Note: the PDK is modified. The flow below ran on ASAP7 with modified .lib files, in which the cells' delays, pin capacitances and power were randomly rescaled. The results are therefore not those of the original ASAP7. The other PDK files (.lef, .gds, wire RC) are unchanged.

### config.mk
export PLATFORM = asap7
export DESIGN_NAME = esfa_run_scheduler
export DESIGN_NICKNAME = d
export VERILOG_FILES = /design/src/rtl/esfa_run_scheduler.sv
export SDC_FILE = /design/constraint.sdc
export NUM_CORES = 1
export LEC_CHECK = 0
export BC_NLDM_LIB_FILES = /design/modified/asap7sc7p5t_AO_RVT_FF_nldm_211120.lib /design/modified/asap7sc7p5t_INVBUF_RVT_FF_nldm_220122.lib /design/modified/asap7sc7p5t_OA_RVT_FF_nldm_211120.lib /design/modified/asap7sc7p5t_SIMPLE_RVT_FF_nldm_211120.lib /design/modified/asap7sc7p5t_SEQ_RVT_FF_nldm_220123.lib
export BUFFER_PORTS_ARGS = -buffer_cell BUFx3_ASAP7_75t_R
export CAP_MARGIN = 10
export CELL_PAD_IN_SITES_DETAIL_PLACEMENT = 0
export CELL_PAD_IN_SITES_GLOBAL_PLACEMENT = 1
export CORE_MARGIN = 1
export CORE_UTILIZATION = 52
export CORNER = BC
export CTS_BUF_LIST = BUFx8_ASAP7_75t_R BUFx16f_ASAP7_75t_R
export DETAILED_ROUTE_END_ITERATION = 16
export HOLD_SLACK_MARGIN = 8.0
export PLACE_DENSITY = 0.85
export SLEW_MARGIN = 10
export SYNTH_ARGS = -nofsm -noshare
export SYNTH_HDL_FRONTEND = slang
export SYNTH_SLANG_ARGS = --single-unit
export TNS_END_PERCENT = 30
### constraint.sdc
# times in ps, capacitances in fF
create_clock -name clk -period 470 [get_ports clk]
set_clock_uncertainty 20 [all_clocks]
set_input_delay 94 -clock clk [delete_from_list [all_inputs] [get_ports clk]]
set_output_delay 94 -clock clk [all_outputs]
set_load 3 [all_outputs]
### src/rtl/esfa_run_scheduler.sv
// Batch sequencer for repeated ESFA engine runs: drives doRun and tallies pass/fail/timeout counts and cycle totals.
// Optional ESFA_SCHED_MAXLAT_EN adds max_cycles, the largest run length seen in the current batch.
module esfa_run_scheduler #(
  parameter int NUM_RUNS = 16,
  parameter int CNT_W    = 8,
  parameter int CYC_W    = 32,
  parameter int TIMEOUT  = 40000,
  parameter int GAP      = 4
) (
  input  logic             clk,
  input  logic             reset,
  input  logic             start,
  input  logic             abort,
  output logic             doRun,
  input  logic             isRunning,
  input  logic             wasSuccessful,
  output logic             busy,
  output logic             done,
  output logic [CNT_W-1:0] pass_count,
  output logic [CNT_W-1:0] fail_count,
  output logic [CNT_W-1:0] timeout_count,
  output logic [CYC_W-1:0] last_cycles,
  output logic [CYC_W-1:0] total_cycles
`ifdef ESFA_SCHED_MAXLAT_EN
  ,
  output logic [CYC_W-1:0] max_cycles
`endif
);

  localparam int IDX_W = $clog2(NUM_RUNS + 1);
  localparam int GAP_W = $clog2(GAP + 1);
  localparam logic [CYC_W-1:0] TIMEOUT_C = CYC_W'(TIMEOUT);
  localparam logic [CYC_W-1:0] CYC_MAX   = '1;

  typedef enum logic [2:0] {
    S_IDLE, S_LAUNCH, S_RUN, S_SETTLE, S_GAP, S_DONE
  } state_t;

  state_t             state_reg, state_next;
  logic [CYC_W-1:0]   cyc_reg;
  logic [GAP_W-1:0]   gap_reg;
  logic [IDX_W-1:0]   idx_reg;
  logic               aborted_reg;
  logic [CYC_W-1:0]   last_reg, total_reg;

  logic               clear, cyc_inc, settle, timeout_ev, abort_ev, gap_leave;
  logic               timeout_hit;
  logic [IDX_W-1:0]   idx_inc;
  logic [CYC_W:0]     total_sum;

  assign timeout_hit = (TIMEOUT != 0) && (cyc_reg >= TIMEOUT_C);
  assign idx_inc     = idx_reg + IDX_W'(1);
  assign settle      = (state_reg == S_SETTLE);
  assign total_sum   = {1'b0, total_reg} + {1'b0, cyc_reg};

  // Completion (isRunning low in RUN) is checked before timeout so it wins a tie.
  always_comb begin
    state_next = state_reg;
    clear      = 1'b0;
    cyc_inc    = 1'b0;
    timeout_ev = 1'b0;
    abort_ev   = 1'b0;
    gap_leave  = 1'b0;
    case (state_reg)
      S_IDLE, S_DONE: begin
        if (start) begin
          state_next = S_LAUNCH;
          clear      = 1'b1;
        end
      end
      S_LAUNCH: begin
        if (abort) begin
          state_next = S_GAP;
          abort_ev   = 1'b1;
        end else if (timeout_hit) begin
          state_next = S_GAP;
          timeout_ev = 1'b1;
        end else begin
          cyc_inc = 1'b1;
          if (isRunning) state_next = S_RUN;
        end
      end
      S_RUN: begin
        if (abort) begin
          state_next = S_GAP;
          abort_ev   = 1'b1;
        end else if (!isRunning) begin
          state_next = S_SETTLE;
        end else if (timeout_hit) begin
          state_next = S_GAP;
          timeout_ev = 1'b1;
        end else begin
          cyc_inc = 1'b1;
        end
      end
      S_SETTLE: state_next = S_GAP;
      S_GAP: begin
        if (abort) begin
          state_next = S_DONE;
        end else if (gap_reg >= GAP_W'(GAP) && !isRunning) begin
          gap_leave  = 1'b1;
          state_next = (aborted_reg || idx_inc >= IDX_W'(NUM_RUNS)) ? S_DONE : S_LAUNCH;
        end
      end
      default: state_next = S_IDLE;
    endcase
  end

  always_ff @(posedge clk or negedge reset) begin
    if (!reset) begin
      state_reg   <= S_IDLE;
      cyc_reg     <= '0;
      gap_reg     <= '0;
      idx_reg     <= '0;
      aborted_reg <= 1'b0;
      last_reg    <= '0;
      total_reg   <= '0;
    end else begin
      state_reg <= state_next;
      if (state_next == S_LAUNCH && state_reg != S_LAUNCH)
        cyc_reg <= CYC_W'(1);
      else if (cyc_inc && cyc_reg != CYC_MAX)
        cyc_reg <= cyc_reg + CYC_W'(1);
      if (state_next == S_GAP && state_reg != S_GAP)
        gap_reg <= GAP_W'(1);
      else if (state_reg == S_GAP && gap_reg < GAP_W'(GAP))
        gap_reg <= gap_reg + GAP_W'(1);
      if (clear) begin
        idx_reg     <= '0;
        aborted_reg <= 1'b0;
        last_reg    <= '0;
        total_reg   <= '0;
      end else begin
        if (gap_leave) idx_reg <= idx_inc;
        if (abort_ev)  aborted_reg <= 1'b1;
        if (settle) begin
          last_reg  <= cyc_reg;
          total_reg <= total_sum[CYC_W] ? CYC_MAX : total_sum[CYC_W-1:0];
        end else if (timeout_ev) begin
          last_reg <= TIMEOUT_C;
        end
      end
    end
  end

  // Outcome tallies: [0] pass, [1] fail, [2] timeout; each saturates at all-ones.
  logic [2:0]         tally_inc;
  logic [3*CNT_W-1:0] tally_flat;
  assign tally_inc = {timeout_ev, settle & ~wasSuccessful, settle & wasSuccessful};

  for (genvar gi = 0; gi < 3; gi++) begin : g_tally
    logic [CNT_W-1:0] count_reg;
    always_ff @(posedge clk or negedge reset) begin
      if (!reset)
        count_reg <= '0;
      else if (clear)
        count_reg <= '0;
      else if (tally_inc[gi] && count_reg != {CNT_W{1'b1}})
        count_reg <= count_reg + CNT_W'(1);
    end
    assign tally_flat[gi*CNT_W +: CNT_W] = count_reg;
  end

  assign pass_count    = tally_flat[0*CNT_W +: CNT_W];
  assign fail_count    = tally_flat[1*CNT_W +: CNT_W];
  assign timeout_count = tally_flat[2*CNT_W +: CNT_W];
  assign last_cycles   = last_reg;
  assign total_cycles  = total_reg;
  assign doRun         = (state_reg == S_LAUNCH) || (state_reg == S_RUN);
  assign busy          = (state_reg == S_LAUNCH) || (state_reg == S_RUN) ||
                         (state_reg == S_SETTLE) || (state_reg == S_GAP);
  assign done          = (state_reg == S_DONE);

`ifdef ESFA_SCHED_MAXLAT_EN
  logic [CYC_W-1:0] max_reg;
  always_ff @(posedge clk or negedge reset) begin
    if (!reset)
      max_reg <= '0;
    else if (clear)
      max_reg <= '0;
    else if (settle && cyc_reg > max_reg)
      max_reg <= cyc_reg;
    else if (timeout_ev && TIMEOUT_C > max_reg)
      max_reg <= TIMEOUT_C;
  end
  assign max_cycles = max_reg;
`endif

endmodule

### asap7_excerpts/config.mk
# Excerpt of asap7/config.mk
# The design's config.mk overrides what is set with ?=.
export DONT_USE_CELLS          = *x1p*_ASAP7* *xp*_ASAP7*
export DONT_USE_CELLS          += SDF* ICG*
export IO_PLACER_H             ?= M4
export IO_PLACER_V             ?= M5
export MIN_ROUTING_LAYER       ?= M2
export MIN_CLK_ROUTING_LAYER   ?= M4
export MAX_ROUTING_LAYER       ?= M7
### asap7_excerpts/tech.lef
# Excerpt of asap7/lef/asap7_tech_1x_201209.lef
LAYER M2
  TYPE ROUTING ;
  DIRECTION HORIZONTAL ;
  WIDTH 0.018 ;
  PITCH 0.045 0.036 ;
END M2
LAYER M3
  TYPE ROUTING ;
  DIRECTION VERTICAL ;
  PITCH 0.036 ;
  WIDTH 0.018 ;
END M3
LAYER M4
  TYPE ROUTING ;
  DIRECTION HORIZONTAL ;
  PITCH 0.048 ;
  WIDTH 0.024 ;
END M4
LAYER M5
  TYPE ROUTING ;
  DIRECTION VERTICAL ;
  PITCH 0.048 ;
  WIDTH 0.024 ;
END M5
LAYER M6
  TYPE ROUTING ;
  DIRECTION HORIZONTAL ;
  PITCH 0.064 ;
  WIDTH 0.032 ;
END M6
LAYER M7
  TYPE ROUTING ;
  DIRECTION VERTICAL ;
  PITCH 0.064 ;
  WIDTH 0.032 ;
  TYPE ROUTING ;
  DIRECTION VERTICAL ;
END M7
# Excerpt of asap7/lef/asap7sc7p5t_28_R_1x_220121a.lef
SITE asap7sc7p5t
  CLASS CORE ;
  SIZE 0.054 BY 0.270 ;
END asap7sc7p5t
### asap7_excerpts/setRC.tcl
# Excerpt of asap7/setRC.tcl
# Resistance in kohm and capacitance in fF, per um of wire. Final timing uses extracted values instead.
set_layer_rc -layer M2 -resistance 4.62311E-02 -capacitance 1.84542E-01
set_layer_rc -layer M3 -resistance 3.63251E-02 -capacitance 1.53955E-01
set_layer_rc -layer M4 -resistance 2.03083E-02 -capacitance 1.89434E-01
set_layer_rc -layer M5 -resistance 1.93005E-02 -capacitance 1.71593E-01
set_layer_rc -layer M6 -resistance 1.18619E-02 -capacitance 1.76146E-01
set_layer_rc -layer M7 -resistance 1.25311E-02 -capacitance 1.47030E-01
set_wire_rc -signal -resistance 3.23151E-02 -capacitance 1.73323E-01
set_wire_rc -clock -resistance 5.13971E-02 -capacitance 1.44549E-01
### asap7_excerpts/modified/cells.lib
/* modified .lib: these are not the original PDK's values */
/* An excerpt, not the whole library; the values are the modified ones that the flow read. It holds,
   for a selection of cell families, the type with the most total area after synthesis (run 1). Some
   cells of the worst setup path after layout (run 1) are included. Some of that path's arcs have
   their delay table, with only the index points near the path's slews and loads. Of an arc's
   conditions, only those that set its delay on the path are kept. The other tables are samples, cut
   to their first index points. Units and nominal conditions, the same in each file, are given once.
   Other cells, attributes and tables are omitted. */
/* /design/modified/asap7sc7p5t_AO_RVT_FF_nldm_211120.lib (modified) */
library (asap7sc7p5t_AO_RVT_FF_nldm_211120) {
  delay_model : table_lookup;
  capacitive_load_unit (1,ff);
  leakage_power_unit : "1pW";
  time_unit : "1ps";
  voltage_unit : "1V";
  nom_voltage : 0.77;
  lu_table_template (delay_template_7x7_x1) {
    variable_1 : input_net_transition;
    variable_2 : total_output_net_capacitance;
  }
  cell (AO21x1_ASAP7_75t_R) {
    area : 0.08748;
    leakage_power () {
      value : 43.468;
    }
    pin (Y) {
      direction : output;
      function : "(A1 * A2) + (B)";
    }
    pin (A1) {
      direction : input;
      capacitance : 0.626208;
      rise_capacitance : 0.626208;
      fall_capacitance : 0.617713;
    }
    pin (A2) {
      direction : input;
      capacitance : 0.640515;
      rise_capacitance : 0.640515;
      fall_capacitance : 0.640341;
    }
    pin (B) {
      direction : input;
      capacitance : 0.640808;
      rise_capacitance : 0.633086;
      fall_capacitance : 0.640808;
    }
  }
  cell (AOI22x1_ASAP7_75t_R) {
    area : 0.1458;
    pin (Y) {
      direction : output;
      function : "(!A1 * !B1) + (!A1 * !B2) + (!A2 * !B1) + (!A2 * !B2)";
      timing () {
        related_pin : "B1";
        timing_sense : negative_unate;
        timing_type : combinational;
        when : "(!A1 * !A2 * B2)";
        cell_fall (delay_template_7x7_x1) {
          index_1 ("20, 40, 80");
          index_2 ("1.44, 2.88");
          values ( \
            "7.52651, 9.59752", \
            "9.11137, 11.5724", \
            "11.3344, 14.3014" \
          );
        }
      }
    }
    pin (A1) {
      direction : input;
      capacitance : 1.2109;
      rise_capacitance : 1.2109;
      fall_capacitance : 1.19374;
    }
    pin (A2) {
      direction : input;
      capacitance : 1.34831;
      rise_capacitance : 1.34831;
      fall_capacitance : 1.34788;
    }
    pin (B1) {
      direction : input;
      capacitance : 1.11422;
      rise_capacitance : 1.11348;
      fall_capacitance : 1.11422;
    }
    pin (B2) {
      direction : input;
      capacitance : 1.26105;
      rise_capacitance : 1.24629;
      fall_capacitance : 1.26105;
    }
  }
}
/* /design/modified/asap7sc7p5t_INVBUF_RVT_FF_nldm_220122.lib (modified) */
library (asap7sc7p5t_INVBUF_RVT_FF_nldm_211120) {
  lu_table_template (delay_template_7x7_x1) {
    variable_1 : input_net_transition;
    variable_2 : total_output_net_capacitance;
  }
  cell (BUFx2_ASAP7_75t_R) {
    area : 0.0729;
    leakage_power () {
      value : 46.9684;
    }
    pin (Y) {
      direction : output;
      function : "A";
      timing () {
        related_pin : "A";
        timing_sense : positive_unate;
        timing_type : combinational;
        cell_rise (delay_template_7x7_x1) {
          index_1 ("5, 10, 20");
          index_2 ("1.44, 2.88, 5.76");
          values ( \
            "9.36809, 11.0564, 14.0502", \
            "10.4938, 12.1778, 15.1734", \
            "12.4886, 14.1621, 17.1502" \
          );
        }
      }
    }
    pin (A) {
      direction : input;
      capacitance : 0.54819;
      rise_capacitance : 0.54819;
      fall_capacitance : 0.547871;
    }
  }
  cell (INVx1_ASAP7_75t_R) {
    area : 0.04374;
    leakage_power () {
      value : 18.5912;
    }
    pin (Y) {
      direction : output;
      function : "!A";
      timing () {
        related_pin : "A";
        timing_sense : negative_unate;
        timing_type : combinational;
        cell_fall (delay_template_7x7_x1) {
          index_1 ("10, 20, 40");
          index_2 ("0.72, 1.44");
          values ( \
            "4.72834, 6.34937", \
            "5.95312, 8.12816", \
            "7.48082, 10.4134" \
          );
        }
      }
    }
    pin (A) {
      direction : input;
      capacitance : 0.786273;
      rise_capacitance : 0.78623;
      fall_capacitance : 0.786273;
    }
  }
}
/* /design/modified/asap7sc7p5t_OA_RVT_FF_nldm_211120.lib (modified) */
library (asap7sc7p5t_OA_RVT_FF_nldm_211120) {
  lu_table_template (delay_template_7x7_x1) {
    variable_1 : input_net_transition;
    variable_2 : total_output_net_capacitance;
  }
  cell (OA31x2_ASAP7_75t_R) {
    area : 0.2187;
    pin (Y) {
      direction : output;
      function : "(A1 * B1) + (A2 * B1) + (A3 * B1)";
      timing () {
        related_pin : "A2";
        timing_sense : positive_unate;
        timing_type : combinational;
        cell_fall (delay_template_7x7_x1) {
          index_1 ("10, 20");
          index_2 ("2.88, 5.76, 11.52");
          values ( \
            "19.5326, 23.5061, 30.4346", \
            "21.5674, 25.5317, 32.4214" \
          );
        }
      }
    }
    pin (A1) {
      direction : input;
      capacitance : 1.15269;
      rise_capacitance : 1.1313;
      fall_capacitance : 1.15269;
    }
    pin (A2) {
      direction : input;
      capacitance : 1.15778;
      rise_capacitance : 1.139;
      fall_capacitance : 1.15778;
    }
    pin (A3) {
      direction : input;
      capacitance : 1.36725;
      rise_capacitance : 1.36725;
      fall_capacitance : 1.36538;
    }
    pin (B1) {
      direction : input;
      capacitance : 0.656274;
      rise_capacitance : 0.656274;
      fall_capacitance : 0.647395;
    }
  }
  cell (OAI22x1_ASAP7_75t_R) {
    area : 0.1458;
    leakage_power () {
      value : 121.279;
    }
    pin (Y) {
      direction : output;
      function : "(!A1 * !A2) + (!B1 * !B2)";
    }
    pin (A1) {
      direction : input;
      capacitance : 1.41322;
      rise_capacitance : 1.39392;
      fall_capacitance : 1.41322;
    }
    pin (A2) {
      direction : input;
      capacitance : 1.57552;
      rise_capacitance : 1.57552;
      fall_capacitance : 1.57439;
    }
    pin (B1) {
      direction : input;
      capacitance : 1.30318;
      rise_capacitance : 1.30155;
      fall_capacitance : 1.30318;
    }
    pin (B2) {
      direction : input;
      capacitance : 1.47413;
      rise_capacitance : 1.47413;
      fall_capacitance : 1.45472;
    }
  }
}
/* /design/modified/asap7sc7p5t_SIMPLE_RVT_FF_nldm_211120.lib (modified) */
library (asap7sc7p5t_SIMPLE_RVT_FF_nldm_250407) {
  lu_table_template (delay_template_7x7) {
    variable_1 : input_net_transition;
    variable_2 : total_output_net_capacitance;
  }
  power_lut_template (power_template_7x7) {
    variable_1 : input_transition_time;
    variable_2 : total_output_net_capacitance;
  }
  cell (AND3x1_ASAP7_75t_R) {
    area : 0.08748;
    cell_leakage_power : 54.81;
    leakage_power () {
      value : 54.81;
    }
    pin (Y) {
      direction : output;
      function : "(A * B * C)";
      timing () {
        related_pin : "A";
        timing_sense : positive_unate;
        timing_type : combinational;
        cell_rise (delay_template_7x7) {
          index_1 ("5, 10");
          index_2 ("0.72, 1.44, 2.88");
          values ( \
            "9.62064, 11.1842, 13.8542", \
            "10.3876, 11.9425, 14.6083" \
          );
        }
      }
    }
    pin (A) {
      direction : input;
      capacitance : 0.627189;
      rise_capacitance : 0.626325;
      fall_capacitance : 0.627189;
    }
    pin (B) {
      direction : input;
      capacitance : 0.587949;
      rise_capacitance : 0.587949;
      fall_capacitance : 0.577225;
    }
    pin (C) {
      direction : input;
      capacitance : 0.6196;
      rise_capacitance : 0.6196;
      fall_capacitance : 0.608139;
    }
  }
  cell (FAx1_ASAP7_75t_R) {
    area : 0.20412;
    pin (CON) {
      direction : output;
      function : "(!A * !B) + (!A * !CI) + (!B * !CI)";
      timing () {
        related_pin : "CI";
        timing_sense : negative_unate;
        timing_type : combinational;
        when : "(!A * B)";
        cell_rise (delay_template_7x7) {
          index_1 ("5, 10");
          index_2 ("1.44, 2.88");
          values ( \
            "17.0099, 24.4296", \
            "18.4314, 25.9044" \
          );
        }
      }
    }
    pin (SN) {
      direction : output;
      function : "(A * B * !CI) + (A * !B * CI) + (!A * B * CI) + (!A * !B * !CI)";
    }
    pin (A) {
      direction : input;
      capacitance : 2.06371;
      rise_capacitance : 2.06371;
      fall_capacitance : 2.06181;
    }
    pin (B) {
      direction : input;
      capacitance : 2.2644;
      rise_capacitance : 2.2611;
      fall_capacitance : 2.2644;
    }
    pin (CI) {
      direction : input;
      capacitance : 1.6678;
      rise_capacitance : 1.66553;
      fall_capacitance : 1.6678;
    }
  }
  cell (MAJx2_ASAP7_75t_R) {
    area : 0.13122;
    cell_leakage_power : 140.326;
    leakage_power () {
      value : 140.326;
    }
    pin (Y) {
      direction : output;
      function : "(A * B) + (A * C) + (B * C)";
    }
    pin (A) {
      direction : input;
      capacitance : 0.66669;
      rise_capacitance : 0.66669;
      fall_capacitance : 0.666381;
    }
    pin (B) {
      direction : input;
      capacitance : 1.26321;
      rise_capacitance : 1.25205;
      fall_capacitance : 1.26321;
    }
    pin (C) {
      direction : input;
      capacitance : 1.08783;
      rise_capacitance : 1.08526;
      fall_capacitance : 1.08783;
    }
  }
  cell (NAND2x1_ASAP7_75t_R) {
    area : 0.08748;
    cell_leakage_power : 76.6739;
    leakage_power () {
      value : 76.6739;
    }
    pin (Y) {
      direction : output;
      function : "(!A) + (!B)";
      timing () {
        related_pin : "B";
        timing_sense : negative_unate;
        timing_type : combinational;
        cell_rise (delay_template_7x7) {
          index_1 ("5, 10, 20, 40");
          index_2 ("11.52, 23.04");
          values ( \
            "28.112, 52.2913", \
            "29.4843, 53.7026", \
            "32.2396, 56.4846", \
            "37.8023, 62.0894" \
          );
        }
      }
      internal_power () {
        related_pin : "B";
        rise_power (power_template_7x7) {
          index_1 ("5, 10, 20");
          index_2 ("0.72, 1.44");
          values ( \
            "0.284891, 0.311478", \
            "0.259838, 0.282905", \
            "0.25098, 0.26478" \
          );
        }
      }
    }
    pin (A) {
      direction : input;
      capacitance : 0.906343;
      rise_capacitance : 0.906343;
      fall_capacitance : 0.87806;
    }
    pin (B) {
      direction : input;
      capacitance : 0.907662;
      rise_capacitance : 0.90631;
      fall_capacitance : 0.907662;
    }
  }
  cell (NOR2x1_ASAP7_75t_R) {
    area : 0.08748;
    cell_leakage_power : 50.9189;
    leakage_power () {
      value : 50.9189;
    }
    pin (Y) {
      direction : output;
      function : "(!A * !B)";
      timing () {
        related_pin : "A";
        timing_sense : negative_unate;
        timing_type : combinational;
        cell_rise (delay_template_7x7) {
          index_1 ("5, 10");
          index_2 ("0.72, 1.44");
          values ( \
            "4.87375, 6.23068", \
            "5.74918, 7.14942" \
          );
        }
      }
    }
    pin (A) {
      direction : input;
      capacitance : 1.28554;
      rise_capacitance : 1.24225;
      fall_capacitance : 1.28554;
    }
    pin (B) {
      direction : input;
      capacitance : 1.30294;
      rise_capacitance : 1.30294;
      fall_capacitance : 1.30063;
    }
  }
  cell (OR2x2_ASAP7_75t_R) {
    area : 0.08748;
    cell_leakage_power : 117.479;
    leakage_power () {
      value : 117.479;
    }
    pin (Y) {
      direction : output;
      function : "(A) + (B)";
      timing () {
        related_pin : "B";
        timing_sense : positive_unate;
        timing_type : combinational;
        cell_fall (delay_template_7x7) {
          index_1 ("20, 40");
          index_2 ("1.44, 2.88");
          values ( \
            "17.2183, 19.2417", \
            "21.0453, 23.1426" \
          );
        }
      }
    }
    pin (A) {
      direction : input;
      capacitance : 0.608566;
      rise_capacitance : 0.595202;
      fall_capacitance : 0.608566;
    }
    pin (B) {
      direction : input;
      capacitance : 0.606365;
      rise_capacitance : 0.606365;
      fall_capacitance : 0.605759;
    }
  }
  cell (TIEHIx1_ASAP7_75t_R) {
    area : 0.04374;
    cell_leakage_power : 0.985924;
    leakage_power () {
      value : 0.985924;
    }
    pin (H) {
      direction : output;
      function : "1";
    }
  }
  cell (XOR2x2_ASAP7_75t_R) {
    area : 0.16038;
    cell_leakage_power : 146.68;
    leakage_power () {
      value : 146.68;
    }
    pin (Y) {
      direction : output;
      function : "(A * !B) + (!A * B)";
      timing () {
        related_pin : "A";
        timing_sense : non_unate;
        timing_type : combinational;
        cell_rise (delay_template_7x7) {
          index_1 ("5, 10, 20");
          index_2 ("1.44, 2.88");
          values ( \
            "12.6743, 14.0928", \
            "13.4794, 14.9001", \
            "14.8795, 16.3015" \
          );
        }
      }
      internal_power () {
        related_pin : "B";
        rise_power (power_template_7x7) {
          index_1 ("5, 10, 20");
          index_2 ("1.44, 2.88");
          values ( \
            "0.958271, 0.968279", \
            "0.949197, 0.961228", \
            "0.944058, 0.955344" \
          );
        }
      }
    }
    pin (A) {
      direction : input;
      capacitance : 0.906202;
      rise_capacitance : 0.836034;
      fall_capacitance : 0.906202;
    }
    pin (B) {
      direction : input;
      capacitance : 0.984383;
      rise_capacitance : 0.984383;
      fall_capacitance : 0.978432;
    }
  }
}
/* /design/modified/asap7sc7p5t_SEQ_RVT_FF_nldm_220123.lib (modified) */
library (asap7sc7p5t_SEQ_RVT_FF_nldm_220123) {
  lu_table_template (delay_template_7x7) {
    variable_1 : input_net_transition;
    variable_2 : total_output_net_capacitance;
  }
  power_lut_template (passive_power_template_7x1) {
    variable_1 : input_transition_time;
  }
  cell (DFFASRHQNx1_ASAP7_75t_R) {
    area : 0.37908;
    leakage_power () {
      value : 190.671;
    }
    pin (QN) {
      direction : output;
      function : "IQN";
      timing () {
        related_pin : "CLK";
        timing_sense : non_unate;
        timing_type : rising_edge;
        cell_fall (delay_template_7x7) {
          index_1 ("5, 10, 20");
          index_2 ("2.88, 5.76");
          values ( \
            "24.3134, 29.3227", \
            "25.1131, 30.1209", \
            "26.5715, 31.5796" \
          );
        }
      }
    }
    pin (CLK) {
      direction : input;
      capacitance : 0.457868;
      rise_capacitance : 0.457868;
      fall_capacitance : 0.457692;
      internal_power () {
        when : "(!D * !RESETN * !SETN * !QN)";
        rise_power (passive_power_template_7x1) {
          index_1 ("5, 10");
          values ( \
            "0.277635, 0.273618" \
          );
        }
      }
    }
    pin (D) {
      direction : input;
      capacitance : 0.56732;
      rise_capacitance : 0.56732;
      fall_capacitance : 0.564665;
    }
    pin (RESETN) {
      direction : input;
      capacitance : 0.730647;
      rise_capacitance : 0.730647;
      fall_capacitance : 0.728276;
    }
    pin (SETN) {
      direction : input;
      capacitance : 1.05966;
      rise_capacitance : 1.05752;
      fall_capacitance : 1.05966;
    }
    ff (IQN,IQNN) {
      clear : "!SETN";
      clocked_on : "CLK";
      next_state : "!D";
      preset : "!RESETN";
    }
  }
}
(results with the modified .lib)
### Cells and area after synthesis (run 1), for the excerpt's cell types

Instances and area:

| cell type | count | area (sq um) |
|---|---|---|
| DFFASRHQNx1 | 132 | 50.039 |
| XOR2x2 | 44 | 7.057 |
| NAND2x1 | 66 | 5.774 |
| INVx1 | 122 | 5.336 |
| AND3x1 | 60 | 5.249 |
| MAJx2 | 36 | 4.724 |
| BUFx2 | 57 | 4.155 |
| AO21x1 | 46 | 4.024 |
| OAI22x1 | 27 | 3.937 |
| OR2x2 | 41 | 3.587 |
| NOR2x1 | 27 | 2.362 |
| OA31x2 | 3 | 0.656 |
| AOI22x1 | 4 | 0.583 |
| FAx1 | 1 | 0.204 |
| TIEHIx1 | 1 | 0.044 |
| other types (22) | 268 | 30.953 |
| all cells | 935 | 128.683 |

### Slew, load and delay along the final worst setup path (run 1)

With extracted wires. A load is pins plus wire; the timer also models wire resistance, so a delay can differ from the table's value at that load.

| start of the path | value |
|---|---|
| path type | flip-flop to flip-flop |
| clock arrival at the launching flip-flop | 42.5 ps |

Arc by arc:

| cell type | pins | transitions | wire delay to the input (ps) | slew at the input (ps) | fanout | load (fF) | arc delay (ps) | arrival at the output (ps) |
|---|---|---|---|---|---|---|---|---|
| DFFASRHQNx1 | CLK->QN | rise->fall | 0.0 | 7.3 | 7 | 5.41 | 28.9 | 71.4 |
| OR2x2 | B->Y | fall->fall | 0.3 | 21.1 | 2 | 2.59 | 19.0 | 90.6 |
| FAx1 | CI->CON | fall->rise | 0.2 | 9.3 | 2 | 2.01 | 21.1 | 111.9 |
| INVx1 | A->Y | rise->fall | 0.3 | 39.7 | 1 | 1.18 | 9.3 | 121.5 |
| MAJx2 | C->Y | fall->fall | 0.1 | 11.6 | 1 | 1.17 | 20.3 | 141.9 |
| MAJx2 | C->Y | fall->fall | 0.1 | 8.0 | 3 | 3.16 | 22.7 | 164.7 |
| OA31x2 | A2->Y | fall->fall | 0.2 | 13.7 | 4 | 4.57 | 22.3 | 187.2 |
| OAI21x1 | A1->Y | fall->rise | 0.7 | 17.8 | 4 | 4.11 | 19.2 | 207.1 |
| AOI22x1 | B1->Y | rise->fall | 0.5 | 29.2 | 3 | 2.30 | 9.5 | 217.1 |
| NAND2x1 | B->Y | fall->rise | 0.2 | 13.4 | 20 | 21.93 | 50.6 | 267.9 |
| OA21x2 | A1->Y | rise->rise | 2.5 | 114.9 | 1 | 0.69 | 29.8 | 300.3 |
| OA211x2 | A2->Y | rise->rise | 0.0 | 8.8 | 1 | 0.59 | 17.2 | 317.5 |

| end of the path | value |
|---|---|
| arrival time | 317.5 ps |
| required time | 481.7 ps |
| path slack | 164.1 ps |

(results with the modified .lib)
==> results.cfg, run 1 <==
[status]
status = finished clean

[sta]
finalSetupViolCount = 0
max_freq_mhz = 3270
setup_tns_ps = 0
worstMarginPinSlew_ps = 147
maxSlewHeadroom_pct = 54.2
slew_viol_final = 0
finalCritPeriodShare_pct = 65.1
hold_violations = 0
grt_setup_unrepaired = false
finalCriticalPeriod_ps = 306
fin_ws_ps = 164

[routing]
finalWirelength_um = 2820
initialDrtViolationCount = 219
route.m4.wl_um = 285
wl_per_cell_um = 2.21
via_per_inst = 7.35
dr_wl_m3_um = 1420
vias = 9369
drc = 0
dr.pass1.iters = 4
ant_nets = 0
wl_m2_um = 1060
top_layer = M5

[logic_synthesis]
ys_seq_elements = 132
ys_types = 37
syn_avg_cell_area_um2 = 0.138
ys_seq_area_share_pct = 38.9
netlist_area_um2 = 129
ys_warn_count = 1
synthArstFlopShare_pct = 100
ys.flop_type = DFFASRHQNx1
synth_cells = 935

[setup_path]
end_kind = register
crit_path_max_fanout = 20
crit_type = reg -> reg
start_kind = register
critical_path_arrival_ps = 318
critPathMostFrequentCell = MAJx2
cp_slowest_stage_delay_ps = 51
path_buf_inv = 1
path_cells = OR2x2 > FAx1 > INVx1 > MAJx2 > MAJx2 > OA31x2 > OAI21x1 > AOI22x1 > NAND2x1 > OA21x2 > OA211x2
cp_slowest_cell = NAND2x1
critical_path.top_delay_family = compound AO/OA/AOI/OAI gates
cp_data_required_time_ps = 482

[floorplan]
die_h_um = 17.7
fp.coreArea_um2 = 241
io_pins = 97
initial_core_util_pct = 53.4
die_w_um = 17.7
design.die.area_um2 = 314
rows = 57

[clock_tree]
cts_num_sinks = 132
numCtsBuffers = 17
clk_latency_ps = 44
clk_pin_slew_ps = 7
clockBufferDepth = 2
clock-root-buffer = BUFx8
htree_levels = 4
cts_tree = done

[run]
maxCapViolations = 0

[power_and_ir_drop]
p_leak_uw = 0.0727
vdd_ir_drop_max_uv = 4940
power.density_nw_per_um2 = 8660

[place]
dpl_cell_area_um2 = 141
globalplace.congestion = 0.604
io_buffers = 96
hpwlAfterDp_um = 1990
preCtsSetupSlack_ps = 149

[grt]
track_usage_pct = 10.7
grt_pass1_vias = 8295
overflow = 0
grt_pass1_wl_um = 4350
grt_max_degree = 62

[cells_and_area]
n_fill_cell = 1325
finish.instance_area_um2 = 150
fin_nets = 1155
drive_gt1_share_pct = 34.8
diodes = 0
areaGrowthSynthToFinish_pct = 16.8

[hold_path]
hold_path.class = reg -> reg
==> metal layers <==
metal / vias to the layer above / GRT usage, %
M1: 3430 / -
M3: 594 / 21.7
M4: 69 / 3.32
M7: - / 0
M6: 0 / 0
M2: 5276 / 25.2
M5: 0 / 2.15
==> synth_stat cells (all sizes together), types with 12 or more instances <==
master / n / share of area (%)
NOR2: 27 / 1.8
XOR2: 44 / 5.5
OR2: 41 / 2.8
AND3: 60 / 4.1
OA211: 18 / 1.6
AO21: 46 / 3.1
NAND2: 66 / 4.5
INV: 122 / 4.1
OAI21: 27 / 2.4
OAI22: 27 / 3.1
AOI21: 14 / 1.3
MAJ: 36 / 3.7
AND2: 29 / 2.0
OR3: 35 / 2.4
OA21: 38 / 3.0
OR4: 12 / 0.95
DFFASRHQN: 132 / 39
XNOR2: 27 / 3.4
BUF: 68 / 4.1
==> area by class of cell <==
class / instances / area, um2 / share of cell area, %
multi-input cells: 612 / 68.0 / 45.2
flip-flops and latches: 132 / 50.0 / 33.3
inverters: 122 / 5.34 / 3.55
clock buffers: 18 / 5.48 / 3.65
clock inverters: 14 / 1.08 / 0.718
well taps: 114 / 3.32 / 2.21
repair buffers: 131 / 11.3 / 7.49
tie cells: 132 / 5.77 / 3.84
==> tightest hold or removal path, cell delays in order, from the launching register on <==
cell and delay (ps):
DFFASRHQNx1 19, INVx1 5, AO22x1 9
==> worst paths after layout <==
path | start | endpoint | slack (ps) | depth (start not counted)
min in group asynchronous | reset | fail_count[3]$_DFFE_PN0P_ | 47 | 1
worst min register to register | last_cycles[31]$_DFFE_PN0P_ | last_cycles[31]$_DFFE_PN0P_ | 8 | 2
worst max-delay path | cyc_reg[0]$_DFFE_PN0P_ | total_cycles[16]$_DFFE_PN0P_ | 164 | 11
worst max register to register | cyc_reg[0]$_DFFE_PN0P_ | total_cycles[16]$_DFFE_PN0P_ | 164 | 11
max in group asynchronous | reset | total_cycles[18]$_DFFE_PN0P_ | 328 | 2
worst min-delay path | last_cycles[31]$_DFFE_PN0P_ | last_cycles[31]$_DFFE_PN0P_ | 8 | 2
==> layout by cell type, fill, tap and decap left out, types with 17 or more instances in the layout <==
cell type and count:
XNOR2x2 27, BUFx16f 17, AND2x2 29, XOR2x2 44, INVx1 122, NOR2x1 27
OR2x2 41, MAJx2 36, OAI22x1 27, TIEHIx1 132, AND3x1 60, OAI21x1 27
OA211x2 18, AO21x1 46, OR3x1 34, NAND2x1 66, DFFASRHQNx1 132, BUFx2 30
BUFx3 100, OA21x2 38
==> what timing repair did <==
action,in CTS,in global routing
setup buffers,0,0
resized for setup,0,0
hold buffers,30,0
hold endpoints to repair,30,0
==> report_power, final <==
group	switching, uW	leakage, uW	total (uW)	internal [uW]
sequential	48.2	0.0133	305	257
clock	210	0.00341	552	342
combinational	293	0.0560	444	151
total	551	0.0727	1300	751
==> metrics by stage <==
stage          util, %  power [uW]  hold WS (ps)  std cells
2_1_floorplan        -         668         0.898       1066
3_3_place_gp      58.6         746          2.56       1212
3_5_place_dp      58.7         749          1.84       1213
4_1_cts           62.3        1310          8.41       1275
5_1_grt           62.3        1340          9.31       1275
6_report          62.3        1300          7.97       1275
==> logic make-up (layout without fill, tap and decap cells) <==
logic type      Yosys count  count (layout)  synth area share (%)
buf+inv                 190             285                  8.28
fa+ha+maj                37              37                  3.83
simple gates            301             301                  21.5
flops                   132             132                  38.9
other cells               1             132                0.0340
compound gates          203             203                  18.6
xor+xnor                 71              71                  8.85
Note: power is estimated with default switching activity, not from simulation.
==> inputs of run 2 (changes only) <==
--- a/config.mk
+++ b/config.mk
@@ -11,12 +11,12 @@
 export CELL_PAD_IN_SITES_DETAIL_PLACEMENT = 0
 export CELL_PAD_IN_SITES_GLOBAL_PLACEMENT = 1
 export CORE_MARGIN = 1
-export CORE_UTILIZATION = 52
+export CORE_UTILIZATION = 44
 export CORNER = BC
 export CTS_BUF_LIST = BUFx8_ASAP7_75t_R BUFx16f_ASAP7_75t_R
 export DETAILED_ROUTE_END_ITERATION = 16
 export HOLD_SLACK_MARGIN = 8.0
-export PLACE_DENSITY = 0.85
+export PLACE_DENSITY = 0.77
 export SLEW_MARGIN = 10
 export SYNTH_ARGS = -nofsm -noshare
 export SYNTH_HDL_FRONTEND = slang
==> constraint.sdc (replaced) <==
# times in ps, capacitances in fF
create_clock -name clk -period 250 [get_ports clk]
set_clock_uncertainty 20 [all_clocks]
set_input_delay 50 -clock clk [delete_from_list [all_inputs] [get_ports clk]]
set_output_delay 50 -clock clk [all_outputs]
set_load 3 [all_outputs]
(results with the modified .lib)
==> results.cfg, run 2 (synthesized netlist as in run 1, its figures left out) <==
[status]
status = complete, but fails checks
violations = setup timing

[power_and_ir_drop]
power.density_nw_per_um2 = 16200
clkPwrFrac_pct = 40.9
p_switching_uw = 1070
p_seq_share_pct = 21.4
power.internal_uw = 1470
p_comb_share_pct = 37.7
swShare_pct = 42.1
p_leak_uw = 0.0778
vdd_ir_drop_max_uv = 9640

[setup_path]
cp_slowest_cell = OA211x2
critical_path_arrival_ps = 274
crit_type = reg -> reg
end_kind = register
path_cells = OR2x2 > FAx1 > INVx1 > MAJx2 > MAJx2 > OA31x2 > OA211x2 > OA21x2 > OA211x2 > XOR2x2 > OA21x2 > OA211x2
cp_slowest_stage_delay_ps = 23
crit_path_max_fanout = 2
critPathMostFrequentCell = OA211x2
cp_data_required_time_ps = 263
start_kind = register

[sta]
hold_violations = 0
maxSlewHeadroom_pct = 44.6
max_freq_mhz = 3830
finalCritPeriodShare_pct = 105
worstMarginPinSlew_ps = 177
finalSetupViolCount = 1
whs_ps = 8.11
finalCriticalPeriod_ps = 261
grt_setup_unrepaired = true
slew_viol_final = 0
fin_ws_ps = -11.4

[routing]
via_per_inst = 7.17
initialDrtViolationCount = 202
ant_nets = 0
wl_per_cell_um = 2.25
finalWirelength_um = 3050
drc = 0
dr.pass1.iters = 3
vias = 9736

[clock_tree]
htree_levels = 4
cts_num_sinks = 132
clockBufferDepth = 2
clk_pin_slew_ps = 10
clock-root-buffer = BUFx8
clk_latency_ps = 43
cts_tree = done
numCtsBuffers = 17

[grt]
grt_pass1_vias = 8723
track_usage_pct = 10.2
overflow = 0
grt_max_degree = 59
grt_pass1_wl_um = 4660

[floorplan]
rows = 63
initial_core_util_pct = 44.3
die_w_um = 19.1
die_h_um = 19.1
design.die.area_um2 = 365
fp.coreArea_um2 = 290
io_pins = 97

[cells_and_area]
fin_nets = 1225
fin_util_pct = 54.0
final_common_cell = BUFx3
drive_gt1_share_pct = 38.5
areaGrowthSynthToFinish_pct = 21.9
final_cell_mix = 157 x BUFx3, 132 x DFFASRHQNx1, 132 x TIEHIx1, 122 x INVx1, 66 x NAND2x1
diodes = 0
n_fill_cell = 1629

[place]
hpwlAfterDp_um = 2230
globalplace.congestion = 0.577
io_buffers = 96

[run]
maxCapViolations = 0

[hold_path]
hold_path.class = reg -> reg
==> run 2: cell count changes in the layout (fill, tap and decap cells not counted) <==
cell	before	now
BUFx16f	17	16
BUFx2	30	36
BUFx3	100	157
BUFx6f	0	8
INVx2	5	4
INVx3	1	4
INVx4	7	6
INVx5	1	0
==> run 2: metrics by stage <==
stage | setup TNS (ps) | setup slack [ps] | instance area, um2 | std cells | power (uW)
final | -11.4 | -11.4 | 157 | 1357 | 2540
after global routing | -86.7 | -21.2 | 157 | 1357 | 2620
after CTS | -15.2 | -13.8 | 156 | 1352 | 2550
after detailed placement | -9.91 | -9.91 | 147 | 1283 | 1490
after global placement | -8.34 | -8.34 | 147 | 1283 | 1490
after floorplan | -39.0 | -23.0 | 134 | 1066 | 1260
==> run 2: repair_timing <==
action	4_1_cts	5_1_grt
pin swaps	5	9
setup endpoints to repair	2	18
hold endpoints to repair	37	0
hold buffers	36	0
setup buffers	1	5
gates resized for setup	0	2
==> run 2: per-layer routing <==
| layer | vias up | share of wire [%] | wire length, um | track usage [%] |
|---|---|---|---|---|
| M1 | 3570 | - | - | - |
| M2 | 5506 | 39 | 1190 | 24.0 |
| M3 | 591 | 50 | 1510 | 20.6 |
| M4 | 69 | 9.5 | 290 | 2.96 |
| M5 | 0 | 1.9 | 58 | 2.09 |
| M6 | 0 | 0 | 0 | 0 |
| M7 | - | 0 | 0 | 0 |
==> run 2: area by class of cell <==
type / count / area, um2 / share of cell area, %
clock buffer: 18 / 5.48 / 3.50
clock inverter: 14 / 1.05 / 0.669
inverter: 122 / 5.34 / 3.40
multi-input combinational: 612 / 68.0 / 43.3
sequential: 132 / 50.0 / 31.9
tap: 126 / 3.67 / 2.34
tie: 132 / 5.77 / 3.68
timing repair buffer: 201 / 17.5 / 11.2
==> run 2: critical path: cells and delay by family, from the launching register on <==
kind	cells	cell delay [ps]
flops	1	22
simple gates	1	16
xor+xnor	1	14
fa+ha+maj	3	58
compound gates	6	111
buf+inv	1	8
==> run 2: path summary, 6_finish.rpt <==
kind                                         startpoint                      endpoint  slack [ps]  cells past startpoint
max                         total_cycles[0]$_DFFE_PN0P_  total_cycles[30]$_DFFE_PN0P_         -11                     12
min                        total_cycles[18]$_DFFE_PN0P_  total_cycles[18]$_DFFE_PN0P_           8                      1
max reg2reg                 total_cycles[0]$_DFFE_PN0P_  total_cycles[30]$_DFFE_PN0P_         -11                     12
min reg2reg                total_cycles[18]$_DFFE_PN0P_  total_cycles[18]$_DFFE_PN0P_           8                      1
max in group asynchronous                         reset     fail_count[2]$_DFFE_PN0P_         120                      3
min in group asynchronous                         reset   last_cycles[16]$_DFFE_PN0P_          11                      2
==> run 2: power groups by stage <==
stage                     clock network [uW]  logic, uW  registers (uW)
final                                   1040        959             543
after global routing                    1070       1000             547
after CTS                               1050        960             543
after detailed placement                   0        945             549
after global placement                     0        941             550
after floorplan                            0        713             542
==> inputs of run 3 (changes only) <==
--- a/config.mk
+++ b/config.mk
@@ -16,7 +16,9 @@
 export CTS_BUF_LIST = BUFx8_ASAP7_75t_R BUFx16f_ASAP7_75t_R
 export DETAILED_ROUTE_END_ITERATION = 16
 export HOLD_SLACK_MARGIN = 8.0
+export MAX_ROUTING_LAYER = M5
 export PLACE_DENSITY = 0.77
+export REMOVE_ABC_BUFFERS = 1
 export SLEW_MARGIN = 10
 export SYNTH_ARGS = -nofsm -noshare
 export SYNTH_HDL_FRONTEND = slang
(results with the modified .lib)
==> results.cfg, run 3 (synthesized netlist as in run 1, its figures left out) <==
[cells_and_area]
n_fill_cell = 1595
areaGrowthSynthToFinish_pct = 21.0
final_common_cell = BUFx3
drive_gt1_share_pct = 37.8
final_cell_mix = 149 x BUFx3, 132 x DFFASRHQNx1, 132 x TIEHIx1, 124 x INVx1, 66 x NAND2x1
diodes = 0
seqCellArea_um2 = 50.0
multi_input_area_um2 = 68.0
fin_nets = 1215
fin_util_pct = 53.6

[status]
status = complete, but fails checks
violations = setup timing

[setup_path]
critical_path.top_delay_family = compound AO/OA/AOI/OAI gates
path_buf_inv = 1
critical_path_arrival_ps = 276
end_kind = register
crit_path_max_fanout = 2
path_cells = OR2x2 > FAx1 > INVx1 > MAJx2 > MAJx2 > OA31x2 > OA211x2 > OA21x2 > OA211x2 > XOR2x2 > OA21x2 > OA211x2
crit_type = reg -> reg
cp_slowest_stage_delay_ps = 23
critPathMostFrequentCell = OA211x2
start_kind = register
cp_slowest_cell = OA211x2
cp_data_required_time_ps = 261

[grt]
use_m3_pct = 19.0
grt_pass1_wl_um = 4560
m4_usage_pct = 2.47
track_usage_pct = 12.9
grt_max_degree = 59
grt_pass1_vias = 8627
use_m2_pct = 24.8
grt-busiest-layer = M2
overflow = 0

[clock_tree]
cts_tree = done
numCtsBuffers = 17
clk_pin_slew_ps = 9
clk_latency_ps = 43
clockBufferDepth = 2
cts_num_sinks = 132
clock-root-buffer = BUFx8
htree_levels = 4

[sta]
maxSlewHeadroom_pct = 57.2
slew_viol_final = 0
worstMarginPinSlew_ps = 137
finalCriticalPeriod_ps = 265
fin_ws_ps = -15.2
hold_violations = 0
finalSetupViolCount = 2
finalCritPeriodShare_pct = 106
whs_ps = 7.93
grt_setup_unrepaired = true
max_freq_mhz = 3770

[power_and_ir_drop]
p_switching_uw = 1040
vdd_ir_drop_max_uv = 8730
p_leak_uw = 0.0770
p_seq_share_pct = 22.3
p_comb_share_pct = 36.6
power.density_nw_per_um2 = 15900
power.internal_uw = 1440
total_power_uw = 2480
clkPwrFrac_pct = 41.2
swShare_pct = 42.0

[floorplan]
fp.coreArea_um2 = 290
die_w_um = 19.1
rows = 63
design.die.area_um2 = 365
initial_core_util_pct = 44.3
die_h_um = 19.1
io_pins = 97

[place]
hpwlAfterDp_um = 2120
globalplace.congestion = 0.653
io_buffers = 96

[routing]
wl_per_cell_um = 2.17
vias = 9595
via_per_inst = 7.12
ant_nets = 0
dr.pass1.iters = 3
initialDrtViolationCount = 188
finalWirelength_um = 2920
drc = 0

[run]
maxCapViolations = 0

[hold_path]
hold_path.class = reg -> reg
[run 3: worst register-to-register path, delay by kind of cell (launching register included)]
| family | cells | stage delay, ps |
|---|---|---|
| AOI/OAI and AO/OA | 6 | 113 |
| buffers and inverters | 1 | 9 |
| and+or+nand+nor | 1 | 17 |
| adders and majority gates | 3 | 61 |
| xor gates and xnor gates | 1 | 14 |
| DFF | 1 | 22 |
[run 3: cell type report]
type / instances / area share (%)
clock buffer: 18 / 3.52
clock inverter: 14 / 0.590
inverter: 122 / 3.43
multi-input combinational: 612 / 43.6
sequential: 132 / 32.1
tap: 126 / 2.36
tie: 132 / 3.71
timing repair buffer: 191 / 10.6
[run 3: power groups by stage]
stage / combinational, uW / sequential [uW] / clock (uW)
after floorplan: 617 / 567 / 0
after global placement: 893 / 559 / 0
after detailed placement: 895 / 560 / 0
after CTS: 907 / 553 / 1030
after global routing: 948 / 557 / 1050
final: 907 / 553 / 1020
[run 3: repair_timing]
action / in CTS / in global routing
hold buffers: 36 / 0
pin swaps: 2 / 4
setup endpoints to repair: 2 / 17
setup buffers: 0 / 3
endpoints found under the hold margin: 35 / 0
gates resized for setup: 0 / 2
[run 3: routing by layer]
metal,part of all wire (%),routed length (um)
M7,0,0
M5,2.2,65
M3,48,1410
M6,0,0
M4,8.7,255
M2,41,1190
[run 3: final timing paths]
path                                                      to              startpoint  cells past startpoint  slack [ps]
worst max-delay path            total_cycles[30]$_DFFE_PN0P_  cyc_reg[0]$_DFFE_PN0P_                     12         -15
worst min-delay path                  gap_reg[2]$_DFFE_PN0P_  gap_reg[1]$_DFFE_PN0P_                      2           8
worst max register to register  total_cycles[30]$_DFFE_PN0P_  cyc_reg[0]$_DFFE_PN0P_                     12         -15
worst min register to register        gap_reg[2]$_DFFE_PN0P_  gap_reg[1]$_DFFE_PN0P_                      2           8
max in group asynchronous        last_cycles[14]$_DFFE_PN0P_                   reset                      2         143
min in group asynchronous        last_cycles[10]$_DFFE_PN0P_                   reset                      1          10
[run 3: metrics by stage]
step	instances	instance area (um2)	setup TNS (ps)	setup slack, ps
after global routing	1347	156	-66.2	-20.5
after floorplan	998	129	-5842	-160
after detailed placement	1276	146	-10.3	-10.3
after global placement	1276	146	-7.62	-7.62
after CTS	1344	155	-18.2	-15.7
final	1347	156	-16.4	-15.2
